==> config.mk <==
export PLATFORM = asap7
export DESIGN_NAME = temporizador_regressivo
export DESIGN_NICKNAME = d
export VERILOG_FILES = /design/src/rtl/temporizador_regressivo.sv
export SDC_FILE = /design/constraint.sdc
export NUM_CORES = 1
export LEC_CHECK = 0
export BUFFER_PORTS_ARGS = -buffer_cell BUFx3_ASAP7_75t_R
export CAP_MARGIN = 20
export CELL_PAD_IN_SITES_DETAIL_PLACEMENT = 2
export CELL_PAD_IN_SITES_GLOBAL_PLACEMENT = 2
export CORE_ASPECT_RATIO = 1.75
export CORE_MARGIN = 1
export CORE_UTILIZATION = 39
export CORNER = WC
export DETAILED_ROUTE_END_ITERATION = 16
export GPL_ROUTABILITY_DRIVEN = 1
export PLACE_DENSITY = 0.92
export SYNTH_ARGS = -nofsm -noshare
export SYNTH_HDL_FRONTEND = slang
export SYNTH_SLANG_ARGS = --single-unit
==> constraint.sdc <==
# times in ps, capacitances in fF
create_clock -name clock -period 1190 [get_ports clock]
set_input_delay 178.5 -clock clock [delete_from_list [all_inputs] [get_ports clock]]
set_output_delay 178.5 -clock clock [all_outputs]
set_load 10 [all_outputs]
==> src/rtl/temporizador_regressivo.sv <==
// -----------------------------------------------------------------------------
// temporizador_regressivo
//
// Countdown timer. It loads a four-digit BCD preset (000.0 to 999.9 s) and
// counts it down by one decisecond per prescaler tick. When the count reaches
// 000.0, alarme is raised for ALARM_TICKS deciseconds. The timer then stays in
// DONE until the next load or reset.
//
// Parameters
//   TICK_DIV     clock cycles per decisecond tick (>= 2)
//   ALARM_TICKS  deciseconds that alarme stays high after expiry (>= 1)
//
// Ports
//   clock                         system clock; all logic runs on posedge
//   reset                         synchronous, active-high
//   carregar / iniciar / pausar   asynchronous button levels (load / start / pause)
//   PresetDs, PresetSeg0..2       preset digits in BCD (values > 9 clamp to 9)
//   CountDs, CountSeg0..2         current count digits in BCD (registered)
//   alarme                        expiry alarm (registered)
//   estado                        00 IDLE, 01 RUN, 10 PAUSE, 11 DONE (registered)
// -----------------------------------------------------------------------------
module temporizador_regressivo #(
  parameter int TICK_DIV    = 5_000_000,
  parameter int ALARM_TICKS = 30
) (
  input  logic       clock,
  input  logic       reset,
  input  logic       carregar,
  input  logic       iniciar,
  input  logic       pausar,
  input  logic [3:0] PresetDs,
  input  logic [3:0] PresetSeg0,
  input  logic [3:0] PresetSeg1,
  input  logic [3:0] PresetSeg2,
  output logic [3:0] CountDs,
  output logic [3:0] CountSeg0,
  output logic [3:0] CountSeg1,
  output logic [3:0] CountSeg2,
  output logic       alarme,
  output logic [1:0] estado
);

  typedef enum logic [1:0] {
    IDLE  = 2'b00,
    RUN   = 2'b01,
    PAUSE = 2'b10,
    DONE  = 2'b11
  } state_t;

  localparam int PW = (TICK_DIV > 2) ? $clog2(TICK_DIV) : 1;
  localparam int AW = (ALARM_TICKS > 1) ? $clog2(ALARM_TICKS) : 1;
  localparam logic [PW-1:0] PRESC_MAX = PW'(TICK_DIV - 1);
  localparam logic [AW-1:0] ALARM_LAST = AW'(ALARM_TICKS - 1);

  state_t        state;
  logic [PW-1:0] presc;
  logic [AW-1:0] alarm_cnt;

  // ---------------------------------------------------------------------------
  // Button conditioning. The bits are {carregar, pausar, iniciar}. Each button
  // passes through a two-flop synchroniser and a history flop, and the rising
  // edge becomes a one-cycle pulse. Every flop resets to 1, so a button that is
  // held through reset looks as if it was already pressed and does not fire.
  // ---------------------------------------------------------------------------
  logic [2:0] btn_meta;
  logic [2:0] btn_sync;
  logic [2:0] btn_prev;
  logic [2:0] btn_pulse;

  always_ff @(posedge clock) begin
    // NOTE: all clocked state uses non-blocking assignments, so every flop
    // samples the values from before the edge, whatever the statement order.
    if (reset) begin
      btn_meta <= '1;
      btn_sync <= '1;
      btn_prev <= '1;
    end else begin
      btn_meta <= {carregar, pausar, iniciar};
      btn_sync <= btn_meta;
      btn_prev <= btn_sync;
    end
  end

  assign btn_pulse = btn_sync & ~btn_prev;

  logic pulse_load;
  logic pulse_pause;
  logic pulse_start;

  assign pulse_load  = btn_pulse[2];
  assign pulse_pause = btn_pulse[1];
  assign pulse_start = btn_pulse[0];

  // ---------------------------------------------------------------------------
  // Prescaler tick and the BCD decrement with a ripple borrow
  // ---------------------------------------------------------------------------
  logic          tick;
  logic [PW-1:0] presc_next;
  logic [3:0]    dec_ds;
  logic [3:0]    dec_s0;
  logic [3:0]    dec_s1;
  logic [3:0]    dec_s2;
  logic          borrow0;
  logic          borrow1;
  logic          borrow2;
  logic          dec_zero;
  logic          count_nz;

  function automatic logic [3:0] clamp_bcd(input logic [3:0] d);
    return (d > 4'd9) ? 4'd9 : d;
  endfunction

  always_comb begin
    // NOTE: every signal gets a default first, so no path leaves a value
    // unassigned and no latch can be inferred.
    tick       = 1'b0;
    presc_next = presc;
    if (state == RUN || state == DONE) begin
      tick       = (presc == PRESC_MAX);
      presc_next = tick ? '0 : presc + 1'b1;
    end

    borrow0 = (CountDs == 4'd0);
    dec_ds  = borrow0 ? 4'd9 : CountDs - 4'd1;

    borrow1 = borrow0 && (CountSeg0 == 4'd0);
    dec_s0  = CountSeg0;
    if (borrow0) dec_s0 = (CountSeg0 == 4'd0) ? 4'd9 : CountSeg0 - 4'd1;

    borrow2 = borrow1 && (CountSeg1 == 4'd0);
    dec_s1  = CountSeg1;
    if (borrow1) dec_s1 = (CountSeg1 == 4'd0) ? 4'd9 : CountSeg1 - 4'd1;

    dec_s2 = CountSeg2;
    if (borrow2) dec_s2 = (CountSeg2 == 4'd0) ? 4'd9 : CountSeg2 - 4'd1;

    dec_zero = ({dec_s2, dec_s1, dec_s0, dec_ds} == 16'h0000);
    count_nz = ({CountSeg2, CountSeg1, CountSeg0, CountDs} != 16'h0000);
  end

  // ---------------------------------------------------------------------------
  // Control FSM. The count registers are the count outputs.
  // ---------------------------------------------------------------------------
  always_ff @(posedge clock) begin
    if (reset) begin
      state     <= IDLE;
      presc     <= '0;
      alarm_cnt <= '0;
      alarme    <= 1'b0;
      CountDs   <= 4'd0;
      CountSeg0 <= 4'd0;
      CountSeg1 <= 4'd0;
      CountSeg2 <= 4'd0;
    end else if (pulse_load) begin
      // A load wins over pause and start in the same cycle.
      state     <= IDLE;
      presc     <= '0;
      alarm_cnt <= '0;
      alarme    <= 1'b0;
      CountDs   <= clamp_bcd(PresetDs);
      CountSeg0 <= clamp_bcd(PresetSeg0);
      CountSeg1 <= clamp_bcd(PresetSeg1);
      CountSeg2 <= clamp_bcd(PresetSeg2);
    end else begin
      case (state)
        IDLE: begin
          if (pulse_start && count_nz) begin
            state <= RUN;
            presc <= '0;
          end
        end
        RUN: begin
          presc <= presc_next;
          if (tick && dec_zero) begin
            // Expiry overrides a pause that arrives in the same cycle.
            state     <= DONE;
            alarme    <= 1'b1;
            alarm_cnt <= '0;
            CountDs   <= 4'd0;
            CountSeg0 <= 4'd0;
            CountSeg1 <= 4'd0;
            CountSeg2 <= 4'd0;
          end else begin
            if (tick) begin
              CountDs   <= dec_ds;
              CountSeg0 <= dec_s0;
              CountSeg1 <= dec_s1;
              CountSeg2 <= dec_s2;
            end
            if (pulse_pause) state <= PAUSE;
          end
        end
        PAUSE: begin
          // The prescaler holds its partial value, so the first tick after a
          // resume comes at the remaining part of the interrupted decisecond.
          if (pulse_pause || pulse_start) state <= RUN;
        end
        DONE: begin
          presc <= presc_next;
          if (tick && alarme) begin
            if (alarm_cnt == ALARM_LAST) alarme <= 1'b0;
            else                         alarm_cnt <= alarm_cnt + 1'b1;
          end
        end
        default: state <= IDLE;
      endcase
    end
  end

  assign estado = state;

endmodule

==> asap7_excerpts/config.mk <==
# Some lines of asap7/config.mk
# The design's config.mk overrides what is set with ?=.
export DONT_USE_CELLS          = *x1p*_ASAP7* *xp*_ASAP7*
export DONT_USE_CELLS          += SDF* ICG*
export IO_PLACER_H             ?= M4
export IO_PLACER_V             ?= M5
export MIN_ROUTING_LAYER       ?= M2
export MIN_CLK_ROUTING_LAYER   ?= M4
export MAX_ROUTING_LAYER       ?= M7
==> asap7_excerpts/tech.lef <==
# Some lines of asap7/lef/asap7_tech_1x_201209.lef
LAYER M1
  TYPE ROUTING ;
  DIRECTION VERTICAL ;
  PITCH 0.036 ;
  WIDTH 0.018 ;
END M1
LAYER M2
  TYPE ROUTING ;
  DIRECTION HORIZONTAL ;
  WIDTH 0.018 ;
  PITCH 0.045 0.036 ;
END M2
LAYER M3
  TYPE ROUTING ;
  DIRECTION VERTICAL ;
  PITCH 0.036 ;
  WIDTH 0.018 ;
END M3
LAYER M4
  TYPE ROUTING ;
  DIRECTION HORIZONTAL ;
  PITCH 0.048 ;
  WIDTH 0.024 ;
END M4
LAYER M5
  TYPE ROUTING ;
  DIRECTION VERTICAL ;
  PITCH 0.048 ;
  WIDTH 0.024 ;
END M5
LAYER M6
  TYPE ROUTING ;
  DIRECTION HORIZONTAL ;
  PITCH 0.064 ;
  WIDTH 0.032 ;
END M6
LAYER M7
  TYPE ROUTING ;
  DIRECTION VERTICAL ;
  PITCH 0.064 ;
  WIDTH 0.032 ;
  TYPE ROUTING ;
  DIRECTION VERTICAL ;
END M7
# Some lines of asap7/lef/asap7sc7p5t_28_R_1x_220121a.lef
SITE asap7sc7p5t
  CLASS CORE ;
  SIZE 0.054 BY 0.270 ;
END asap7sc7p5t
==> asap7_excerpts/setRC.tcl <==
# Some lines of asap7/setRC.tcl
# Resistance in kohm and capacitance in fF, per um of wire. Final timing uses extracted values instead.
set_layer_rc -layer M2 -resistance 4.62311E-02 -capacitance 1.84542E-01
set_layer_rc -layer M3 -resistance 3.63251E-02 -capacitance 1.53955E-01
set_layer_rc -layer M4 -resistance 2.03083E-02 -capacitance 1.89434E-01
set_layer_rc -layer M5 -resistance 1.93005E-02 -capacitance 1.71593E-01
set_layer_rc -layer M6 -resistance 1.18619E-02 -capacitance 1.76146E-01
set_layer_rc -layer M7 -resistance 1.25311E-02 -capacitance 1.47030E-01
set_wire_rc -signal -resistance 3.23151E-02 -capacitance 1.73323E-01
set_wire_rc -clock -resistance 5.13971E-02 -capacitance 1.44549E-01
==> asap7_excerpts/cells.lib <==
/* An excerpt, not the whole library; the values are those that the flow read. Cells: for some kinds
   of gate, the type with the most total area after synthesis of run 1. It also covers part of the
   worst setup path after layout of run 1. Delay tables are given for some arcs of that path. All
   files have the units and conditions of the first. Everything else is left out. */
/* asap7/lib/NLDM/asap7sc7p5t_OA_RVT_SS_nldm_211120.lib.gz */
library (asap7sc7p5t_OA_RVT_SS_nldm_211120) {
  delay_model : table_lookup;
  capacitive_load_unit (1,ff);
  leakage_power_unit : "1pW";
  time_unit : "1ps";
  voltage_unit : "1V";
  nom_temperature : 100;
  nom_voltage : 0.63;
  operating_conditions (PVT_0P63V_100C) {
    process : 1;
    temperature : 100;
    voltage : 0.63;
  }
  cell (OA21x2_ASAP7_75t_R) {
    area : 0.10206;
    leakage_power () {
      value : 2495.68;
    }
    pin (Y) {
      direction : output;
      function : "(A1 * B) + (A2 * B)";
      max_capacitance : 92.16;
    }
    pin (A1) {
      direction : input;
      capacitance : 0.513005;
    }
    pin (A2) {
      direction : input;
      capacitance : 0.542924;
    }
    pin (B) {
      direction : input;
      capacitance : 0.531608;
    }
  }
}
/* asap7/lib/NLDM/asap7sc7p5t_SEQ_RVT_SS_nldm_220123.lib */
library (asap7sc7p5t_SEQ_RVT_SS_nldm_220123) {
  lu_table_template (delay_template_7x7) {
    variable_1 : input_net_transition;
    variable_2 : total_output_net_capacitance;
  }
  cell (DFFHQNx1_ASAP7_75t_R) {
    area : 0.2916;
    leakage_power () {
      value : 3148.24;
    }
    pin (QN) {
      direction : output;
      function : "IQN";
      max_capacitance : 46.08;
      timing () {
        related_pin : "CLK";
        timing_sense : non_unate;
        timing_type : rising_edge;
        cell_fall (delay_template_7x7) {
          index_1 ("5, 10, 20, 40, 80, 160, 320");
          index_2 ("0.72, 1.44, 2.88, 5.76, 11.52, 23.04, 46.08");
          values ( \
            "68.9433, 77.2515, 90.3294, 109.369, 140.568, 197.644, 309.42", \
            "70.7562, 79.0601, 92.1511, 111.196, 142.39, 199.458, 311.233", \
            "74.375, 82.6789, 95.7604, 114.813, 145.952, 203.077, 314.854", \
            "81.2066, 89.5065, 102.591, 121.647, 152.842, 209.916, 321.694", \
            "91.8459, 100.137, 113.216, 132.27, 163.476, 220.554, 332.333", \
            "106.723, 115.02, 128.135, 147.19, 178.431, 235.508, 347.295", \
            "127.73, 135.986, 149.019, 168.13, 199.333, 256.593, 368.331" \
          );
        }
      }
    }
    pin (CLK) {
      direction : input;
      capacitance : 0.446638;
    }
    pin (D) {
      direction : input;
      capacitance : 0.524726;
    }
    ff (IQN,IQNN) {
      clocked_on : "CLK";
      next_state : "!D";
    }
  }
}
/* asap7/lib/NLDM/asap7sc7p5t_SIMPLE_RVT_SS_nldm_211120.lib.gz */
library (asap7sc7p5t_SIMPLE_RVT_SS_nldm_211120) {
  lu_table_template (delay_template_7x7_x1) {
    variable_1 : input_net_transition;
    variable_2 : total_output_net_capacitance;
  }
  cell (AND2x2_ASAP7_75t_R) {
    area : 0.08748;
    leakage_power () {
      value : 2258.46;
    }
    pin (Y) {
      direction : output;
      function : "(A * B)";
      max_capacitance : 92.16;
    }
    pin (A) {
      direction : input;
      capacitance : 0.447496;
    }
    pin (B) {
      direction : input;
      capacitance : 0.490388;
    }
  }
  cell (NAND2x1_ASAP7_75t_R) {
    area : 0.08748;
    leakage_power () {
      value : 1019.9;
    }
    pin (Y) {
      direction : output;
      function : "(!A) + (!B)";
      max_capacitance : 46.08;
    }
    pin (A) {
      direction : input;
      capacitance : 0.924899;
    }
    pin (B) {
      direction : input;
      capacitance : 0.924444;
    }
  }
  cell (OR5x1_ASAP7_75t_R) {
    area : 0.11664;
    pin (Y) {
      direction : output;
      function : "(A) + (B) + (C) + (D) + (E)";
      max_capacitance : 46.08;
      timing () {
        related_pin : "B";
        timing_sense : positive_unate;
        timing_type : combinational;
        cell_fall (delay_template_7x7_x1) {
          index_1 ("5, 10, 20, 40, 80, 160, 320");
          index_2 ("0.72, 1.44, 2.88, 5.76, 11.52, 23.04, 46.08");
          values ( \
            "63.3531, 70.4435, 81.6111, 99.6817, 130.613, 187.711, 299.419", \
            "64.3206, 71.3741, 82.5929, 100.613, 131.57, 188.662, 300.38", \
            "66.0854, 73.1558, 84.3325, 102.435, 133.337, 190.428, 302.153", \
            "69.7528, 76.8357, 87.997, 106.074, 137.014, 194.122, 305.833", \
            "77.7018, 84.7961, 96.0187, 114.054, 145.009, 202.145, 313.858", \
            "89.0034, 96.3263, 107.971, 126.615, 158.249, 215.455, 327.213", \
            "107.093, 114.879, 126.928, 146.015, 177.597, 236.131, 348.375" \
          );
        }
      }
    }
    pin (A) {
      direction : input;
      capacitance : 0.483058;
    }
    pin (B) {
      direction : input;
      capacitance : 0.434739;
    }
    pin (C) {
      direction : input;
      capacitance : 0.433194;
    }
    pin (D) {
      direction : input;
      capacitance : 0.434474;
    }
    pin (E) {
      direction : input;
      capacitance : 0.47167;
    }
  }
  cell (XNOR2x2_ASAP7_75t_R) {
    area : 0.16038;
    leakage_power () {
      value : 3279.96;
    }
    pin (Y) {
      direction : output;
      function : "(A * B) + (!A * !B)";
      max_capacitance : 92.16;
    }
    pin (A) {
      direction : input;
      capacitance : 0.902191;
    }
    pin (B) {
      direction : input;
      capacitance : 0.858791;
    }
  }
}
Word level (Yosys, flattened, before mapping)
Cells that the tools add are included.
{"block": "word_totals", "inputBits": 21, "elab_cells": 107, "reg_bits": 56, "output_inout_bits": 19}
{"block": "op_classes", "bitwise": 2, "eq_ne": 13, "muxes": 45, "n_lt_le_gt_ge": 4, "n_reduce_logical": 26, "n_addsub": 6}
{"operator": "$mux 4", "n": 27}
{"operator": "$mux 23", "n": 3}
{"operator": "$pmux 23 s2", "n": 1}
{"operator": "$add 23x1->23 const B", "n": 1}
{"operator": "$eq 23x23->1 const B", "n": 1}
{"operator": "$gt 4x4->1 const B", "n": 4}
{"operator": "$logic_not 16->1", "n": 1}
{"operator": "$logic_not 4->1", "n": 4}
{"operator": "$reduce_bool 16->1", "n": 1}
{"operator": "$sub 4x1->4 const B", "n": 4}
{"operator": "$mux 5", "n": 3}
{"operator": "$reduce_and 4->1", "n": 3}
{"operator": "$pmux 5 s2", "n": 1}
{"operator": "$mux 2", "n": 4}
{"operator": "$ne 2x1->1 const B", "n": 4}
{"operator": "$ne 2x2->1 const B", "n": 3}
{"operator": "$pmux 2 s3", "n": 1}
{"operator": "$reduce_bool 2->1", "n": 3}
{"operator": "$reduce_bool 3->1", "n": 2}
{"operator": "$add 5x1->5 const B", "n": 1}
{"operator": "$eq 5x5->1 const B", "n": 1}
{"operator": "$logic_and 1x1->1", "n": 5}
{"operator": "$eq 2x2->1 const B", "n": 2}
{"operator": "$mux 1", "n": 4}
{"operator": "other kinds (10)", "n": 12}

Longest topological paths before layout
Gate-level depths: netlist of run 1.
{"block": "depth", "depth_word": 9, "depth_mapped": 9, "depth_no_buf": 7}

Least setup slack after synthesis of run 1
OpenSTA, ideal clock, no wires.
{"block": "synth_timing", "path_kind": "register to register", "startpoint": "register presc[1]", "endpoint": "register presc[19]", "arrival_time_ps": 582.5, "stages_incl_launch_ff": 9, "required_ps": 1162.7, "n_path_buf": 1, "period_less_slack_ps": 609.8, "slack_ps": 580.2, "setup_time_ps": 27.3, "cell_sequence": "DFFHQNx1 -> OR5x1 -> OR5x1 -> OR5x1 -> OR4x1 -> OR2x2 -> NAND2x1 -> OA211x2 -> BUFx3"}
{"block": "synth_via", "elab_chain_len": 4, "elab_cells_between_ends": 5, "classes_between": "add/sub (1); eq/ne (1); mux (3)"}
{"item": "start, declared", "line_no": "56", "rtl": "logic [PW-1:0] presc;"}
{"item": "start signal, assigned", "line_no": "173", "rtl": "presc <= presc_next;"}
{"item": "start signal, assigned", "line_no": "199", "rtl": "presc <= presc_next;"}
{"item": "$add 23x1->23 / $eq 23x23->1 (equally long branches)", "line_no": "120, 119"}
{"item": "$mux 23 *", "line_no": "120", "rtl": "presc_next = tick ? '0 : presc + 1'b1;"}
{"item": "$mux 23 *", "line_no": "118", "rtl": "if (state == RUN || state == DONE) begin"}
{"item": "$pmux 23 s2 *", "line_no": "165", "rtl": "case (state)"}
Mark *: on every way between the ends. The rest lies on a longest branch, timed or not. The select of a mux whose other input is x is not followed.
A chain may end at the register's enable or synchronous reset.

Final worst setup path of run 1
{"block": "layout_timing", "startpoint": "register presc[1]", "endpoint": "register presc[22]"}
Same word-level chain as after synthesis.

The excerpt's cells in the synthesized netlist of run 1
{"cell_type": "DFFHQNx1", "n": 56, "area_um2": 16.330}
{"cell_type": "AND2x2", "n": 26, "area_um2": 2.274}
{"cell_type": "NAND2x1", "n": 25, "area_um2": 2.187}
{"cell_type": "OA21x2", "n": 21, "area_um2": 2.143}
{"cell_type": "XNOR2x2", "n": 12, "area_um2": 1.925}
{"cell_type": "OR5x1", "n": 5, "area_um2": 0.583}
{"cell_type": "other types (24)", "n": 244, "area_um2": 22.599}
{"cell_type": "all cells", "n": 389, "area_um2": 48.041}

Worst setup path after layout of run 1, arc by arc
Loads are pin plus wire capacitance. Wire resistance can move a delay away from a plain table lookup.
{"block": "layout_path_start", "path_kind": "register to register", "launch_clock_arrival_ps": 87.1}
{"cell_type": "DFFHQNx1", "arc": "CLK -> QN", "edges": "rise -> fall", "input_wire_delay_ps": 0.0, "input_slew_ps": 48.5, "fanout": 5, "load_fF": 4.01, "cell_delay_ps": 112.1}
{"cell_type": "OR5x1", "arc": "B -> Y", "edges": "fall -> fall", "input_wire_delay_ps": 0.4, "input_slew_ps": 67.7, "fanout": 5, "load_fF": 4.17, "cell_delay_ps": 101.4}
{"cell_type": "OR5x1", "arc": "E -> Y", "edges": "fall -> fall", "input_wire_delay_ps": 0.5, "input_slew_ps": 64.5, "fanout": 4, "load_fF": 3.37, "cell_delay_ps": 101.1}
{"cell_type": "OR5x1", "arc": "E -> Y", "edges": "fall -> fall", "input_wire_delay_ps": 0.4, "input_slew_ps": 55.5, "fanout": 6, "load_fF": 4.72, "cell_delay_ps": 108.4}
{"cell_type": "OR3x1", "arc": "C -> Y", "edges": "fall -> fall", "input_wire_delay_ps": 0.3, "input_slew_ps": 70.7, "fanout": 3, "load_fF": 2.24, "cell_delay_ps": 65.2}
{"cell_type": "OR3x1", "arc": "C -> Y", "edges": "fall -> fall", "input_wire_delay_ps": 0.1, "input_slew_ps": 35.5, "fanout": 2, "load_fF": 1.65, "cell_delay_ps": 55.9}
{"cell_type": "XOR2x2", "arc": "B -> Y", "edges": "fall -> rise", "input_wire_delay_ps": 0.1, "input_slew_ps": 29.2, "fanout": 1, "load_fF": 0.54, "cell_delay_ps": 52.6}
{"cell_type": "AND2x2", "arc": "B -> Y", "edges": "rise -> rise", "input_wire_delay_ps": 0.0, "input_slew_ps": 14.2, "fanout": 1, "load_fF": 0.57, "cell_delay_ps": 27.5}
{"block": "layout_capture", "arrival_time_ps": 713.3, "required_ps": 1259.8, "slack_ps": 546.5}

==> metrics list, run 1 <==
* Result of the run: completed
- The design draws 0.09199 mW.
- Total power per unit cell area: 1715 nW/µm²
- Kind of start point of the critical path: flop
* Leading cell types in the layout, fill and taps excluded: 56 x DFFHQNx1, 40 x INVx1, 39 x BUFx3
- Share of cells above drive strength 1: 34.39%
- The critical path contains buffers and inverters numbering 0 combined.
* Maxcap violations: 0
- RePlAce Congestion: about 0.55
- CTS tree: done
- Global routing finished with a remaining overflow of 0.
- Area overhead of the layout relative to synthesis: 11.62%
* Number of cells produced by synthesis: roughly 400
- Number of DRC markers after the initial detailed-route iteration: 46
- Sequential cells were found to cover approximately 34% of the synthesized design area.
- Time the final worst path needs with I/O delays and setup: 643.5 ps
* Type of the worst setup path: flop to flop
* Antenna diode count: 0
- Summing all placed instances gives a cell area of between 50 and 60 µm².
- Setup repair after global routing missed its margin: false
- Final cell count without fillers: between 500 and 600
* Number of buffers on the longest clock path: 2
- Cells along the critical path: OR5x1 > OR5x1 > OR5x1 > OR3x1 > OR3x1 > XOR2x2 > AND2x2
- Quantity of gates resized following cts: 0
- The final route contains roughly 3500 vias.
* CP max-delay cell: DFFHQNx1
- Area of combinational cells with multiple inputs: ~28 µm²
- The die is around 17 µm tall.
- Once the floorplan was initialized, standard cells occupied between 30% and 40% of the core.
* Seq cells post-synth: 56
- Total of warnings raised by yosys: 1
- The synthesized netlist occupies a cell area of around 48 µm².
- Worst EP arrival: 713 ps
* Post-synth top flop: DFFHQNx1
- Number of buffers added to fix hold violations after cts: 0
- Final-stage net count: 430
- Number of setup buffers added after CTS: 0
- At the pin with the least slew margin, the transition time is 211.1 ps.
* Quantity of I/O buffers inserted on ports: 39
- Setup clock skew after layout: between 7 and 8 ps
- Slowest stage delay, CP: around 110 ps
* First-pass GRT wire length: 1833 µm
- Total core area: between 100 and 150 µm²
- In the routed design, unresolved DRC markers number 0.
* Largest net degree at the start of global routing: 23
* Slew Limit Headroom: 34.04%
- After detailed routing, the average wire length per cell comes to approximately 2.2 µm.
- STA classifies the critical path endpoint as a flop.
- Summed over all nets, the half-perimeter wirelength after detailed placement is 900.2 µm.
- Including well taps, the total number of placed cells is between 500 and 600.
- Summed over all nets, wire length on M4 after detailed routing comes to around 45 µm.
- Distinct cell type count after synthesis: 30
- Counting flops with an async set or reset pin after synthesis yields a share of 0%.
* Fillers: between 700 and 800
* Worst-Skew Late Latency: roughly 90 ps
- Cell chosen for the clock root: BUFx4
- After detailed routing, the total wire length is roughly 1100 µm.
- Row generation in the floorplan step produced 54 rows.
- In this run the remaining antenna-violating nets after routing total 0.
- Clk slew on worst S/H paths: ~49 ps
- First drt pass iteration count: 4
- Average vias per placed instance: approximately 6.7
* GRT Total Usage: approximately 8.3%
- The max-slew violation total from the final report came to 0.
- Data on the critical path is required at its endpoint by 1260 ps.
* FMAX: 1554 MHz
- Die area: 173.3 µm²
- The clock drives between 50 and 60 sinks.
* Finished Cell Area: between 50 and 60 µm²
* Most common library cell in the layout ignoring fill and taps: DFFHQNx1
- Crit path max-delay family: simple AND/OR/NAND/NOR gates
- Aggregate negative setup slack: 0 ps
- FF/Latch Area: between 15 and 20 µm²
- Die Width: a little over 10 µm
* Worst Hold Slack: about 68 ps
- Dividing the final minimum period by the clock period gives 54.08%.
* Number of levels the H-tree was split into: 2
- 40 I/O pins were placed.
* CP dominant cell by count: OR5x1
- Along the worst path, the maximum fanout reaches 6.
- The hold violation count in the final report was 0.
- The min-delay analysis places its worst path in the category flop to flop.
* P_leak: approximately 710 nW
- After detailed routing, the M3 layer carries about 700 µm of wire.
- The number of global-route vias before repair is 3712.
* Post-Synthesis Net Count: around 400
- Final number of setup-violating endpoints: 0
* Inserted Clock Buffers: 5
- Average footprint of a synthesized cell: ~0.12 µm²
- In the final routing, the length of wire on M2 measures 366 µm.
- Worst vdd ir: 0.5762 mV
## registers in the layout, summed over array words and instances (netlist names), 4 cells and up
register,count
CountDs,4
CountSeg0,4
CountSeg1,4
presc,23
CountSeg2,4
alarm_cnt,5
## metal layers
layer	track usage (%)	part of all wire, %
M2	13.73	32
M3	21.38	61
M4	1.753	4.0
M5	2.120	2.2
M6	0	0
M7	0	0
## final timing paths
path / startpoint / end / slack [ps] / cells after the start
hold / removal: btn_meta[0] / btn_sync[0] / 68 / 1
hold reg to reg: btn_meta[0] / btn_sync[0] / 68 / 1
setup reg to reg: presc[1] / presc[22] / 546 / 7
setup / recovery: presc[1] / presc[22] / 546 / 7
## stage by stage
stage                     worst slack (ps)  utilization (%)
after floorplan                      580.2                -
after global placement               564.7            43.46
after detailed placement             554.8            43.46
after CTS                            546.6            44.23
after global routing                 533.3            44.23
final                                546.5            44.23
## Yosys cell counts, types with 7 or more instances
library cell,number,area share (%)
AND3x1,23,4.2
AND4x1,14,3.0
BUFx2,26,3.9
INVx1,40,3.6
DFFHQNx1,56,34
OA21x2,21,4.5
XNOR2x2,12,4.0
AND5x1,8,1.9
OR2x2,13,2.4
OR3x1,17,3.1
AO32x1,7,1.7
AND2x2,26,4.7
AOI21x1,12,2.9
OA211x2,14,3.4
AO21x1,18,3.3
NOR2x1,17,3.1
OAI21x1,8,1.9
NAND2x1,25,4.6
## worst register-to-register path, stage by stage, from the launching register on
cell and delay [ps]:
DFFHQNx1 112, OR5x1 102, OR5x1 102, OR5x1 109, OR3x1 65, OR3x1 56, XOR2x2 53, AND2x2 28
## cell families (layout without fill, tap and decap cells)
logic type,after synthesis,in the layout,share of synthesized area [%]
and+or+nand+nor,155,155,29.89
AOI/OAI and AO/OA,95,95,23.00
buffers and inverters,67,88,7.769
DFF,56,56,33.99
xor gates and xnor gates,16,16,5.341
## where the power goes
group | switching (mW) | total, mW | internal, mW
combinational | 0.0110 | 0.0205 | 0.00894
clock | 0.0151 | 0.0249 | 0.00976
sequential | 0.00164 | 0.0466 | 0.0448
total | 0.0278 | 0.0920 | 0.0635
## final cells by class
type / count / share of cell area, %
inverters: 40 / 3.263
repair buffers: 40 / 6.498
multi-input cells: 266 / 52.18
clock inverters: 2 / 0.4078
clock buffers: 6 / 1.332
flip-flops and latches: 56 / 30.45
well taps: 108 / 5.873
Power figures use the tool's default switching activity.
==> run 2, diff against run 1 <==
--- a/config.mk
+++ b/config.mk
@@ -11,11 +11,11 @@
 export CELL_PAD_IN_SITES_GLOBAL_PLACEMENT = 2
 export CORE_ASPECT_RATIO = 1.75
 export CORE_MARGIN = 1
-export CORE_UTILIZATION = 39
+export CORE_UTILIZATION = 38
 export CORNER = WC
 export DETAILED_ROUTE_END_ITERATION = 16
 export GPL_ROUTABILITY_DRIVEN = 1
-export PLACE_DENSITY = 0.92
+export PLACE_DENSITY = 0.9
 export SYNTH_ARGS = -nofsm -noshare
 export SYNTH_HDL_FRONTEND = slang
 export SYNTH_SLANG_ARGS = --single-unit
==> constraint.sdc (replaced) <==
# times in ps, capacitances in fF
create_clock -name clock -period 593 [get_ports clock]
set_input_delay 88.95 -clock clock [delete_from_list [all_inputs] [get_ports clock]]
set_output_delay 88.95 -clock clock [all_outputs]
set_load 10 [all_outputs]
==> run 2 against run 1 <==
Utilization rose by 0.61 points. Cell area rose by 2.7%. Worst setup slack worse by 510 ps. Routed wire length decreased by 0.35%. Final cell count is 3.3% higher. Critical path depth increased by 1. Die area up 2.2%. Hold slack got worse by 39 ps. Fmax is 15% higher. Via count grew 2.6%. Critical endpoint is now alarm_cnt[0]. Largest cell class unchanged. Largest power group unchanged.
==> metrics list, run 2 (synthesis results as in run 1) <==
- The flow ran to the end, and the final reports show no timing, DRC or antenna violations.
- In the routed design, unresolved DRC markers number 0.
- Entering global routing, the biggest net connects 19 pins.
- The floorplan step set the die width to about 10 µm.
- Routed vias: about 3600
* Net switching fraction of the power: ~29%
* Worst R2R Start: CountDs[0]
* Hold violation total from the final report: 0
- Setup slack closes at ~32 ps.
- Time the final worst path needs with I/O delays and setup: between 500 and 600 ps
* Quantity of gates resized following cts: 0
- P_leak: ~740 nW
* Cells along the critical path: AND4x1 > BUFx2 > AO21x1 > AND5x1 > AND5x1 > AO33x2 > NOR2x1 > OA21x2
* CP max-delay cell: DFFHQNx1
- In the final layout, flip-flops and latches occupy about 16 µm².
- Critical path launch point: CountDs[0]
* Final-stage net count: about 450
- The worst hold path belongs to the class primary input to flop.
* Number of setup buffers added after CTS: 0
- Leading cell types in the layout, fill and taps excluded: 56 x DFFHQNx1, 40 x INVx1, 40 x BUFx3
* Starting Density: 39.11%
* Vert. Die Dim: between 15 and 20 µm
* Number of buffers added to fix hold violations after cts: 0
- RePlAce Congestion: 0.5278
- TritonCTS built the clock tree.
- The core region is about 120 µm².
* Worst reg2reg path depth: 8
* Worst vdd ir: around 1.3 mV
- Counting the fill cells in the layout gives ~810.
- Clock tree synthesis found a total of 56 sinks.
- The worst register-to-register path has a setup slack of around 32 ps.
* Util after Layout: between 40% and 50%
- Timing would allow up to ~1800 MHz.
* Worst-Skew Late Latency: about 90 ps
- Worst-case setup slack after placement: 38.31 ps
- The worst pin sits at a relative slew slack of 58.04%.
- Average vias per placed instance: 6.679
* Transition at the pin with the smallest max-transition slack: between 100 and 150 ps
* Antenna diode count: 0
- Combinational share of power: ~23%
* Maxcap violations: 0
* Number of levels the H-tree was split into: 2
* Quantity of I/O buffers inserted on ports: 39
* Placed wire-length estimate after detailed placement: 873.5 µm
* Worst flop-to-flop path endpoint: alarm_cnt[0]
- The largest registers in the layout are presc: 23 flops, alarm_cnt: 5 flops.
* ANT nets after route: 0
- In this run the power density over the cells is 3497 nW/µm².
- In this run the deepest clock path goes through 2 buffers.
- For this design the total switching power over the nets is 0.05533 mW.
- Most flops, register: presc
- In this design, the stage delay of the slowest critical-path cell is 124 ps.
* Detailed Route WL: 1135 µm
* Final max-slew violation count: 0
- The worst setup path is of the flop to flop kind.
- Portion of total power attributed to the clock network: 29.7%
* Total I/O pin count: 40
- Most common library cell in the layout ignoring fill and taps: DFFHQNx1
- Across every metal layer, demand over resource in global routing totals between 7 and 8%.
* CP dominant cell by count: AND5x1
* Number of global-route vias before repair: roughly 3800
* Clk slew on worst S/H paths: between 50 and 60 ps
* Post-placement cell count: between 500 and 600
- In this design, the largest share of critical-path delay is due to simple AND/OR/NAND/NOR gates.
- Worst EP arrival: 649 ps
- The die covers 177.2 µm².
* Peak fanout along the critical path: 8
- Fraction of the cycle the final worst path needs: a little over nine tenths
- Max reg flops: 23
- After detailed routing, the average wire length per cell comes to 2.121 µm.
- Cells with a size suffix above 1 make up a little under two fifths of the layout.
- Kind of start point of the critical path: flop
- First-pass GRT wire length: approximately 1800 µm
- Area overhead of the layout relative to synthesis: 14.63%
- Area of combinational cells with multiple inputs: around 28 µm²
- Type of destination of the critical path: flop
- Final cell count without fillers: 535
* Cell depth of the worst setup path: 8
- In this run, the number of DRC markers left after iteration 0 of detailed routing was 49.
- Remaining Overflow, GRT: 0
- In this run the worst setup path terminates at alarm_cnt[0].
- Setup repair after global routing missed its margin: false
* Cell chosen for the clock root: BUFx4
- Number of buffers and inverters on the critical path: 1
- Inserted Clock Buffers: 5
- The clock arrives with between 7 and 8 ps of skew.
- Share of power burned in registers: 47.7%
- Internal power comes to ~0.14 mW.
- Final number of setup-violating endpoints: 0
- Crit path required time: between 600 and 700 ps
- The first detailed-routing pass took 2 iterations.
* Site Rows: 54
==> run 2: cell count changes in the layout (fill, tap and decap cells not counted) <==
cell    delta
BUFx24     +1
BUFx10     -1
BUFx3      +1
INVx6      -1
BUFx2     +17
==> run 2: metal layers <==
| layer | share of wire [%] | routed length, µm | global-route usage [%] |
|---|---|---|---|
| M2 | 33 | 372 | 13.33 |
| M3 | 60 | 678 | 20.64 |
| M4 | 4.8 | 55 | 1.870 |
| M5 | 2.6 | 29 | 1.860 |
| M6 | 0 | 0 | 0 |
| M7 | 0 | 0 | 0 |
==> run 2: power groups by stage <==
stage          combinational (mW)  clock (mW)  sequential, mW
6_report                   0.0436      0.0571          0.0919
5_1_grt                    0.0455      0.0600          0.0921
4_1_cts                    0.0438      0.0579          0.0919
3_5_place_dp               0.0436           0          0.0958
3_3_place_gp               0.0429           0          0.0957
2_1_floorplan              0.0347           0          0.0958
==> run 2: worst min path at each step <==
stage,end,start,slack (ps),depth (start not counted)
2_1_floorplan,btn_sync[0],btn_meta[0],67,1
3_3_place_gp,btn_sync[1],btn_meta[1],68,1
3_5_place_dp,btn_sync[1],btn_meta[1],68,1
4_1_cts,btn_meta[0],iniciar,26,2
5_1_grt,btn_meta[0],iniciar,24,2
6_report,btn_meta[0],iniciar,29,2
==> run 2: layout make-up <==
type / count / share of cell area, %
inverter: 40 / 3.177
sequential: 56 / 29.65
clock inverter: 1 / 0.1853
timing repair buffer: 57 / 8.605
multi-input combinational: 266 / 50.81
clock buffer: 7 / 1.853
tap: 108 / 5.719
==> run 2: per-stage QoR <==
step	power [mW]	hold slack, ps	area (µm²)	setup TNS, ps
after global placement	0.1386	67.68	53.95	0
after detailed placement	0.1394	68.47	53.95	0
after floorplan	0.1306	67.36	48.04	-12.88
after CTS	0.1936	25.95	55.07	0
final	0.1926	28.55	55.07	0
after global routing	0.1976	23.84	55.07	0
==> run 3, diff against run 2 <==
==> constraint.sdc (replaced) <==
# times in ps, capacitances in fF
create_clock -name clock -period 593 [get_ports clock]
set_input_delay 59.3 -clock clock [delete_from_list [all_inputs] [get_ports clock]]
set_output_delay 59.3 -clock clock [all_outputs]
set_load 10 [all_outputs]
==> run 3 against run 2 <==
Non-clock buffer count increased by 4. Clock skew is 1.3 ps higher. First-iteration DRC count rose by 31%. Clock power about the same. Utilization increased by 0.24 points. Hold slack got worse by 5.6 ps. Worst setup slack lost 5.3 ps. Highest routed layer unchanged.
==> metrics list, run 3 (synthesis results as in run 1) <==
* Number of DRC violations after detailed routing: 0
- Area of combinational cells with multiple inputs: between 20 and 30 µm²
- Fillers: ~790
* Placement Cell Area: approximately 54 µm²
- After layout, the minimum clock period comes to between 500 and 600 ps.
- Entering global routing, the biggest net connects 19 pins.
- Path class of the lowest-slack min-delay path: primary input to flop
- CP max-delay cell: DFFHQNx1
* Worst EP arrival: 654 ps
* Quantity of I/O buffers inserted on ports: 39
* Worst flop-to-flop path endpoint: alarm_cnt[0]
- Vert. Die Dim: around 17 µm
- Setup slack on the worst reg-to-reg path comes out at between 20 and 30 ps.
- The hold violation count in the final report was 0.
- Cells along the critical path: AND4x1 > BUFx2 > AO21x1 > AND5x1 > AND5x1 > AO33x2 > NOR2x1 > OA21x2
- Leading registers by flop count: presc: 23 flops, alarm_cnt: 5 flops
* Worst vdd ir: approximately 1.3 mV
* Detailed Route WL: approximately 1200 µm
- Setup violations remaining at the end of the flow were counted as 0.
* Amount of wire on M3 after detailed routing: roughly 700 µm
- Across the whole layout, storage elements account for roughly 16 µm².
- The library cells used most frequently in the layout, excluding fill and tap cells, are 56 x DFFHQNx1, 40 x INVx1, 40 x BUFx3.
- Peak fanout along the critical path: 8
- Quantity of gates resized following cts: 0
- Across the routed clock network, the largest skew measured is ~8.6 ps.
* Number of buffers on the longest clock path: 2
- The first global-routing pass estimated 1846 µm of wire.
* Post-placement cell count: about 530
* Transition at the pin with the smallest max-transition slack: ~130 ps
* Average vias per placed instance: 6.633
* Final max-slew violation count: 0
* Maxcap violations: 0
* Crit path required time: between 600 and 700 ps
- After clock tree synthesis, the clock-pin slew on the worst setup and hold paths is about 51 ps.
- Share of cells above drive strength 1: a little under two fifths
* Routed len/inst: 2.141 µm
- Total I/O pin count: 40
* TritonCTS sink count: 56
- Finished Cell Area: ~55 µm²
- Worst reg2reg path depth: 8
* Fraction of the cycle the final worst path needs: 95.56%
- Total core area: roughly 120 µm²
- For this block, the initial DRC count from the detailed router was 64.
- Number of global-route vias before repair: approximately 3800
* Cell chosen for the clock root: BUFx4
- Global routing used 8.172% of the available tracks across all layers.
- At the later pin of the worst-skew pair, clock insertion delay measures roughly 90 ps.
* Inserted Clock Buffers: 5
- After clock tree synthesis, the flow added hold-fix buffers numbering 3.
- Type of the worst setup path: flop to flop
- Total power per unit cell area: between 3000 and 4000 nW/µm²
* Die area: roughly 180 µm²
* Kind of start point of the critical path: flop
- RePlAce Congestion: 0.5271
- Before antenna repair, the detailed router went through 4 iterations.
- The count of nets left with antenna violations once routing finished came out at 0.
* Final-stage net count: roughly 450
* P_leak: 744.9 nW
* Worst hold path startpoint: reset
- TritonCTS built the clock tree.
* Type of destination of the critical path: flop
- Result of the run: completed
- Detail Route M4 WL: between 50 and 60 µm
- The startpoint identified for the worst register-to-register timing path is CountDs[0].
- The worst hold path was traced through 3 stages.
- Routed vias: 3575
- Placed wire-length estimate after detailed placement: 905.8 µm
- Slowest stage delay, CP: 126 ps
- Across all hold checks on the routed design, the worst slack comes to 22.97 ps.
- Among the stages of the critical path, the cell type that occurs most often is AND5x1.
- Area overhead of the layout relative to synthesis: 15.24%
- Among cell families on the critical path, the largest total delay comes from simple AND/OR/NAND/NOR gates.
* FMAX: approximately 1800 MHz
- Slew Limit Headroom: slightly below 60%
* Length of routed wiring on M2: 370 µm
* Number of setup buffers added after CTS: 0
- Final cell count without fillers: 539
- Starting Density: 39.11%
- The number of buffers and inverters on the critical path is 1.
- Measured along the x axis, the die boundary spans between 10 and 15 µm.
* Most flops, register: presc
- Most common library cell in the layout ignoring fill and taps: DFFHQNx1
* Number of levels the H-tree was split into: 2
* Remaining Overflow, GRT: 0
- Site Rows: between 50 and 60
* Hold path endpoint: CountSeg2[3]
- The register with the most flip-flops in the layout has 23 of them.
* Setup repair after global routing missed its margin: false
- Antenna diode count: 0
==> run 3: power by group <==
group,switching (mW),internal [mW],total [mW],leakage (nW)
Sequential,0.00183,0.0899,0.0919,149
Combinational,0.0242,0.0194,0.0442,575
Clock,0.0294,0.0275,0.0569,20.9
==> run 3: worst max path at each step <==
stage	from	to	depth (start not counted)
final	CountDs[0]	alarm_cnt[0]	8
after floorplan	presc[1]	presc[19]	8
after CTS	presc[4]	presc[22]	7
after global routing	CountDs[0]	alarm_cnt[0]	8
after global placement	presc[4]	presc[22]	7
after detailed placement	presc[4]	presc[22]	7
==> run 3: worst register-to-register path: cells and delay by family (launching register included) <==
kind                   cells  stage delay, ps
AO/OA/AOI/OAI              3             150
AND/OR/NAND/NOR            4             238
buffers and inverters      1              51
flip-flops                 1             126
==> run 3: stage by stage <==
stage          setup TNS (ps)  setup WS (ps)  utilization [%]  power [mW]
6_report                    0          26.31            45.07      0.1930
5_1_grt                     0          13.58            45.07      0.1980
4_1_cts                     0          28.72            45.01      0.1935
3_5_place_dp                0          34.01            43.92      0.1395
3_3_place_gp                0          46.86            43.92      0.1386
2_1_floorplan          -12.88         -8.623                -      0.1306
==> run 3: layout make-up <==
cell class                 count  area share (%)
clock buffer                   7           1.844
clock inverter                 1          0.1844
sequential                    56           29.50
tap                          108           5.689
timing repair buffer          61           9.086
multi-input combinational    266           50.54
inverter                      40           3.160
==> run 3: routing by layer <==
layer	track usage [%]	part of all wire [%]	vias to the layer above
M5	1.976	2.3	0
M4	1.710	4.8	23
M2	13.76	32	2002
M1	-	-	1442
M3	21.17	61	108
M6	0	0	0
M7	0	0	-
